[src/rtl/cart_unlock_host.sv]
// Console-side unlock host for the cartridge mapper: drives the 5Ah/A5h
// unlock addresses, receives the 18-bit framed reply on SO, checks the
// payload against EXPECT and latches SYSTEM_CTRL1 bit 7 on success.
module cart_unlock_host #(
   parameter logic [15:0] EXPECT       = 16'h28A0,
   parameter int unsigned HUNT_TIMEOUT = 8,
   parameter logic [7:0]  ADDR_ACK     = 8'h5A,
   parameter logic [7:0]  ADDR_NAK     = 8'hA5,
   parameter logic [7:0]  ADDR_IDLE    = 8'hFF
) (
   input  logic        CLK,
   input  logic        RSTn,
   input  logic        start,
   input  logic        SO,
   output logic [7:0]  ADDR,
   output logic        ADDR_OE,
   output logic        busy,
   output logic        done,
   output logic        pass,
   output logic [1:0]  err,
   output logic [15:0] rx_data,
   output logic        ctrl1_b7
);

   localparam int unsigned HW = $clog2(HUNT_TIMEOUT) + 1;
   localparam logic [HW-1:0] HUNT_LAST = HW'(HUNT_TIMEOUT - 1);

   typedef enum logic [2:0] {
      IDLE,
      ACK,
      NAK,
      HUNT,
      DATA,
      STOP,
      DONE,
      FAIL
   } state_t;

   state_t          state;
   logic [HW-1:0]   hunt_cnt;
   logic [3:0]      bit_cnt;

   // Unlock sequencer, serial receiver and result flags in one registered FSM.
   always_ff @(posedge CLK) begin
      if (!RSTn) begin
         state    <= IDLE;
         ADDR     <= ADDR_IDLE;
         ADDR_OE  <= 1'b0;
         busy     <= 1'b0;
         done     <= 1'b0;
         pass     <= 1'b0;
         err      <= 2'd0;
         rx_data  <= '0;
         ctrl1_b7 <= 1'b0;
         hunt_cnt <= '0;
         bit_cnt  <= '0;
      end else begin
         case (state)
            IDLE, DONE, FAIL: begin
               if (start) begin
                  state   <= ACK;
                  ADDR    <= ADDR_ACK;
                  ADDR_OE <= 1'b1;
                  busy    <= 1'b1;
                  done    <= 1'b0;
                  pass    <= 1'b0;
                  err     <= 2'd0;
               end
            end
            ACK: begin
               state <= NAK;
               ADDR  <= ADDR_NAK;
            end
            NAK: begin
               state    <= HUNT;
               ADDR     <= ADDR_IDLE;
               ADDR_OE  <= 1'b0;
               hunt_cnt <= '0;
            end
            HUNT: begin
               if (!SO) begin
                  state   <= DATA;
                  bit_cnt <= '0;
               end else if (hunt_cnt == HUNT_LAST) begin
                  state <= FAIL;
                  err   <= 2'd1;
                  done  <= 1'b1;
                  busy  <= 1'b0;
               end else begin
                  hunt_cnt <= hunt_cnt + HW'(1);
               end
            end
            DATA: begin
               rx_data <= {SO, rx_data[15:1]};
               bit_cnt <= bit_cnt + 4'd1;
               if (bit_cnt == 4'd15) begin
                  state <= STOP;
               end
            end
            STOP: begin
               done <= 1'b1;
               busy <= 1'b0;
               if (SO) begin
                  state <= FAIL;
                  err   <= 2'd2;
               end else if (rx_data == EXPECT) begin
                  state    <= DONE;
                  pass     <= 1'b1;
                  ctrl1_b7 <= 1'b1;
               end else begin
                  state <= FAIL;
                  err   <= 2'd3;
               end
            end
            default: begin
               state <= IDLE;
            end
         endcase
      end
   end

endmodule
[config.mk]
export PLATFORM = ihp-sg13g2
export DESIGN_NAME = cart_unlock_host
export DESIGN_NICKNAME = d
export VERILOG_FILES = /design/src/rtl/cart_unlock_host.sv
export SDC_FILE = /design/constraint.sdc
export NUM_CORES = 1
export LEC_CHECK = 0
export BUFFER_PORTS_ARGS = -buffer_cell sg13g2_buf_2
export CAP_MARGIN = 20
export CORE_ASPECT_RATIO = 1.5
export CORE_MARGIN = 17
export CORE_UTILIZATION = 36
export CTS_CLUSTER_DIAMETER = 200
export DETAILED_ROUTE_END_ITERATION = 12
export PLACE_DENSITY = 0.57
export SLEW_MARGIN = 20
export SYNTH_ARGS = -nofsm -noshare
export SYNTH_HDL_FRONTEND = slang
export SYNTH_SLANG_ARGS = --single-unit
[constraint.sdc]
create_clock -name CLK -period 3.08 [get_ports CLK]
set_input_delay 0.308 -clock CLK [delete_from_list [all_inputs] [get_ports CLK]]
set_output_delay 0.308 -clock CLK [all_outputs]
set_load 0.02 [all_outputs]
==> results.yml, run 1 <==
grt:
  grt_overflow: 0
  antenna_found_initial: 0
  grt_pass1_wl_um: 10300
  grt_max_degree: 9
  gr-usage-metal3_pct: 7.540
  grtUsageTotal_pct: 5.521
  use_metal4_pct: 0
  first_global_vias: 1628
  use_metal2_pct: 15.31
  busiest_layer: "Metal2"
timing:
  hold_viol_final: 0
  grt_setup_unrepaired: "no"
  slew_violations: 0
  setup_viol: 0
  finClkSkew_ns: 0.003490
  finalCritPeriodShare_pct: 43.87
  finalSetupTns_ns: 0
  drv_fanout: 0
  max_slew_margin_pct: 88.98
  fin_crit_ns: 1.351
  fmax_ghz: 0.7400
  layout_setup_ws_ns: 1.729
  tightest_slew_ns: 0.2764
synthesis:
  avgSynthCellArea_um2: 15.67
  netlist_top_cells_area: "dfrbpq_1 (53%), nand2_1 (10%), a21oi_1 (8.2%)"
  yosysMostFrequentCell: "nand2_1"
  postSynthCellCount: 213
  synth_area_um2: 3337
  synth.top_cell.area_share_pct: 52.86
  synth_compound_area_share_pct: 14.79
  ys_types: 30
  ys.flop_type: "dfrbpq_1"
  ys_ff_latch: 36
  synth_mux_area_share_pct: 0
  ys_warn_count: 1
  synth_comb_area_leader: "simple AND/OR/NAND/NOR gates"
  synthTopCellsByCount: "nand2_1 (46), dfrbpq_1 (36), a21oi_1 (30)"
  ys_seq_area_share_pct: 52.86
  yosysTopAreaCell: "dfrbpq_1"
  synth_xor_area_share_pct: 0.4350
  synth-simple-area-share_pct: 26.54
floorplan:
  die_x_um: 112.6
  die_area_um2: 17110
  num_io_pins: 35
  tap_cells: 0
  die_h_um: 151.9
  start_util_pct: 37.61
  num_rows: 30
  core_area_um2: 8872
critical_path:
  crit_type: "reg2reg"
  cp-start-kind: "flop"
  end_kind: "flop"
  arrival_ns: 1.44
  cp_max_fo: 8
  crit_required_ns: 3.17
clock_tree:
  tritoncts: "built"
  clockRootBuffer: "buf_4"
  cts.sink_count: 36
  cts_buffers: 9
  postCtsSetupBuffers: 0
  clkTransAtPathRegs_ns: 0.04
  clockBufferDepth: 2
  cts-hold-fix-buffers: 0
  cts.repair.resized: 0
  htreeDepth: 3
  clk_latency_ns: 0.22
run_status:
  status: "completed"
placed_design:
  hpwl_um: 4823
  dp_slack_ns: 1.738
  portBuffers: 34
  dp.cells: 280
  gp_congestion: 0.4720
finish:
  nFillCells: 551
  multi_input_area_um2: 1393
  drive_above_1_share_pct: 17.75
  stdcell_count: 293
  layout.nets: 295
  utilization_pct: 45.40
  num_antenna_cells: 0
  syn_to_final_growth_pct: 20.72
  layout.area.seq_um2: 1764
drt:
  viasPerCell: 5.375
  drc: 0
  first_iter_violations: 36
  first_pass_iters: 4
  routed_wl_um: 6196
  dr_total_vias: 1575
  routedWlPerCell_um: 21.15
  ant_nets: 0
pwr:
  worst_ir_drop_vdd_mv: 1.706
  power_mw: 0.9649
  cellPowerDensity_nw_per_um2: 239.5
  power_leakage_nw: 314.7
flow_run:
  drv_cap: 0
worst_hold_path:
  min_path_type: "reg2reg"
## routing by layer
metal	routed length (um)	vias up
Metal1	-	867
Metal2	3690	698
Metal3	2434	10
Metal4	71	0
Metal5	0	-
## layout by cell type (no fill, tap or decap), types with 2 or more instances in the layout
cell      instances
a21oi_1          30
nand3b_1          4
and3_1            2
inv_1            14
nor2_1           16
nand2_1          46
nor3_1            4
buf_4             9
dfrbpq_1         36
a21o_1            2
a22oi_1           2
and2_1            4
nor2b_2           3
buf_1            13
buf_2            34
nor4_2            3
nor2b_1           2
a221oi_1          2
o21ai_1          16
tiehi            36
nand3_1           5
## critical path: stages, from the launching register on
cell,delay (ns)
dfrbpq_1,0.19
buf_1,0.15
buf_1,0.14
and2_1,0.17
buf_1,0.19
buf_1,0.21
nand2_1,0.09
a21oi_1,0.08
## through the flow
| stage | hold WS, ns | cell area [um^2] |
|---|---|---|
| after floorplan | 0.2706 | 3591 |
| after global placement | 0.2780 | 3876 |
| after detailed placement | 0.2793 | 3876 |
| after CTS | 0.2922 | 4028 |
| after global routing | 0.3196 | 4028 |
| final | 0.2889 | 4028 |
## power breakdown
group	internal (mW)	switching (mW)	total (mW)
clock	0.111	0.112	0.223
sequential	0.646	0.00993	0.656
combinational	0.0291	0.0567	0.0859
total	0.786	0.178	0.965
## logic make-up after synthesis
logic type      count (synthesis)
flops                          36
xor+xnor                        1
compound gates                 52
other cells                     1
simple gates                   98
buf+inv                        25
## worst paths after layout
path                               start          to  slack (ns)  cells after the start
worst min-delay path             ADDR_OE     ADDR_OE        0.29                      2
worst max register to register  state[2]  rx_data[5]        1.73                      7
worst min register to register   ADDR_OE     ADDR_OE        0.29                      2
worst max-delay path            state[2]  rx_data[5]        1.73                      7
## cell type report
type                       count  share of cell area (%)
clock buffer                   9                   3.243
clock inverter                 4                  0.5405
inverter                      10                   1.351
multi-input combinational    151                   34.59
sequential                    36                   43.78
tie                           36                   6.486
timing repair buffer          47                   10.00
## sequential cells by signal (all words and copies together), names as in the netlist, 2 cells and up
register / flops
state: 3
hunt_cnt: 4
err: 2
rx_data: 16
bit_cnt: 4
ADDR: 2
Note: power is estimated with default switching activity, not from simulation.
==> run 2, diff against run 1 <==
--- a/config.mk
+++ b/config.mk
@@ -5,6 +5,7 @@
 export SDC_FILE = /design/constraint.sdc
 export NUM_CORES = 1
 export LEC_CHECK = 0
+export ABC_AREA = 1
 export BUFFER_PORTS_ARGS = -buffer_cell sg13g2_buf_2
 export CAP_MARGIN = 20
 export CORE_ASPECT_RATIO = 1.5
==> constraint.sdc (replaced) <==
create_clock -name CLK -period 1.25 [get_ports CLK]
set_input_delay 0.125 -clock CLK [delete_from_list [all_inputs] [get_ports CLK]]
set_output_delay 0.125 -clock CLK [all_outputs]
set_load 0.02 [all_outputs]
==> run 2 against run 1 <==
Net effect:
- power increased to 4.0 times the previous value
- final cell count decreased by 2.4%
- combinational power grew to 14 times the previous value
- setup slack worse by 1.6 ns
==> results.yml, run 2 <==
finish:
  drive_above_1_share_pct: 25.17
  layout.nets: 288
  largest_reg_flops: 16
  layout_common_cells: "tiehi (36), dfrbpq_1 (35), buf_2 (34), a21oi_1 (29), inv_1 (26)"
  num_antenna_cells: 0
  largestRegisters: "rx_data (16), bit_cnt (4), hunt_cnt (4)"
  syn_to_final_growth_pct: 21.18
  utilization_pct: 45.01
  final_area_um2: 3945
  final_common_cell: "tiehi"
  largest_register: "rx_data"
drt:
  dr_total_vias: 1477
  viasPerCell: 5.164
  routedWlPerCell_um: 20.60
  first_pass_iters: 4
  first_iter_violations: 98
  ant_nets: 0
  drc: 0
  routed_wl_um: 5891
pwr:
  worst_ir_drop_vdd_mv: 5.683
  cellPowerDensity_nw_per_um2: 974.9
  power_leakage_nw: 310.5
  power_mw: 3.845
synthesis:
  synthTopCellsByCount: "dfrbpq_1 (36), a21oi_1 (29), inv_1 (22)"
  avgSynthCellArea_um2: 15.88
  ys.flop_type: "dfrbpq_1"
  yosysMostFrequentCell: "dfrbpq_1"
  synth.top_cell.area_share_pct: 54.18
  yosysTopAreaCell: "dfrbpq_1"
  ys_types: 26
  ys_ff_latch: 36
  ys_seq_area_share_pct: 54.18
  netlist_top_cells_area: "dfrbpq_1 (54%), a21oi_1 (8.1%), o21ai_1 (5.9%)"
  postSynthCellCount: 205
  synth_area_um2: 3255
  ys_warn_count: 1
floorplan:
  tap_cells: 0
  num_io_pins: 35
  die_h_um: 150.5
  die_x_um: 111.6
  die_area_um2: 16800
  num_rows: 30
  core_area_um2: 8764
  start_util_pct: 37.14
critical_path:
  cp_max_fo: 5
  critPathMaxStageDelay_ns: 0.23
  cp-start-kind: "flop"
  cp_slowest_cell: "dfrbpq_1"
  arrival_ns: 1.20
  crit_required_ns: 1.35
  crit_type: "reg2reg"
  end_kind: "flop"
  crit_chain: "nand3_1 > o21ai_1 > nand3b_1 > inv_2 > nand2b_2 > a21oi_1"
grt:
  grt_max_degree: 9
  first_global_vias: 1553
  grtUsageTotal_pct: 5.403
  antenna_found_initial: 0
  grt_pass1_wl_um: 9712
  grt_overflow: 0
timing:
  finClkSkew_ns: 0.003749
  fin_crit_ns: 1.102
  grt_setup_unrepaired: "no"
  slew_violations: 0
  fmax_ghz: 0.9071
  finalCritPeriodShare_pct: 88.19
  drv_fanout: 0
  holdWs_ns: 0.09336
  tightest_slew_ns: 0.1856
  max_slew_margin_pct: 92.60
  hold_viol_final: 0
  setup_viol: 0
  finalSetupTns_ns: 0
worst_hold_path:
  min_path_type: "in2reg"
placed_design:
  gp_congestion: 0.4833
  portBuffers: 34
  hpwl_um: 4564
  place_area_um2: 3783
clock_tree:
  tritoncts: "built"
  cts_buffers: 9
  clockBufferDepth: 2
  htreeDepth: 3
  clkTransAtPathRegs_ns: 0.04
  clk_latency_ns: 0.22
  cts.sink_count: 36
  clockRootBuffer: "buf_4"
flow_run:
  drv_cap: 0
run_status:
  status: "completed"
## run 2: cell types whose count changed after synthesis, sizes merged, moves of 2 or more
| cell | previous run | this run |
|---|---|---|
| nand2 | 46 | 24 |
| inv | 10 | 27 |
| nor2 | 16 | 24 |
| nand3 | 5 | 10 |
| o21ai | 16 | 21 |
| and2 | 4 | 0 |
| nor4 | 4 | 0 |
| buf | 15 | 12 |
| nand3b | 4 | 1 |
| a21o | 2 | 0 |
| and3 | 2 | 0 |
| and4 | 2 | 0 |
| nor3 | 5 | 7 |
## run 2: critical path: cells and delay by family (launching register included)
kind	cells	cell delay (ns)
buf+inv	1	0.09
simple gates	3	0.40
compound gates	2	0.25
flops	1	0.23
## run 2: final cells by class
class	count	area (um^2)
Clock buffer	9	130.6
Tie cell	36	261.3
Inverter	27	163.3
Clock inverter	4	21.77
Timing Repair Buffer	45	388.3
Sequential cell	36	1765
Fill cell	564	4819
Multi-Input combinational cell	129	1214
## run 2: cell families after synthesis
family          count (synthesis)  synth area share, %
buf+inv                        39                8.306
other cells                     1               0.2230
xor+xnor                        1               0.4459
simple gates                   73                21.02
flops                          36                54.18
compound gates                 55                15.83
## run 2: per-layer routing
metal / wire, um / global-route usage (%) / vias to the layer above
Metal5: 0 / 0 / -
Metal4: 136 / 0 / 0
Metal3: 2226 / 7.069 / 20
Metal2: 3527 / 15.71 / 635
Metal1: - / - / 822
## run 2: stage by stage
step	setup WS, ns	instances
after floorplan	0.2926	240
after global placement	0.1246	272
after detailed placement	0.1161	272
after CTS	0.1061	285
after global routing	0.01725	286
final	0.1476	286
## run 2: what timing repair did
item | CTS | global route
hold buffers | 0 | 0
endpoints found under the setup margin | 0 | 4
resized for setup | 0 | 1
setup buffers | 0 | 1
## run 2: where the power goes
| part | switching (mW) | internal (mW) | total, mW |
|---|---|---|---|
| logic | 0.764 | 0.461 | 1.23 |
| clock network | 0.273 | 0.273 | 0.546 |
| registers | 0.165 | 1.91 | 2.07 |
| total | 1.20 | 2.64 | 3.85 |
## run 2: path summary, 6_finish.rpt
kind | startpoint | end | slack [ns] | cells after the start
max | bit_cnt[0] | state[2] | 0.15 | 6
min | RSTn | err[0] | 0.09 | 3
max reg2reg | bit_cnt[0] | state[2] | 0.15 | 6
min reg2reg | hunt_cnt[3] | hunt_cnt[3] | 0.28 | 2
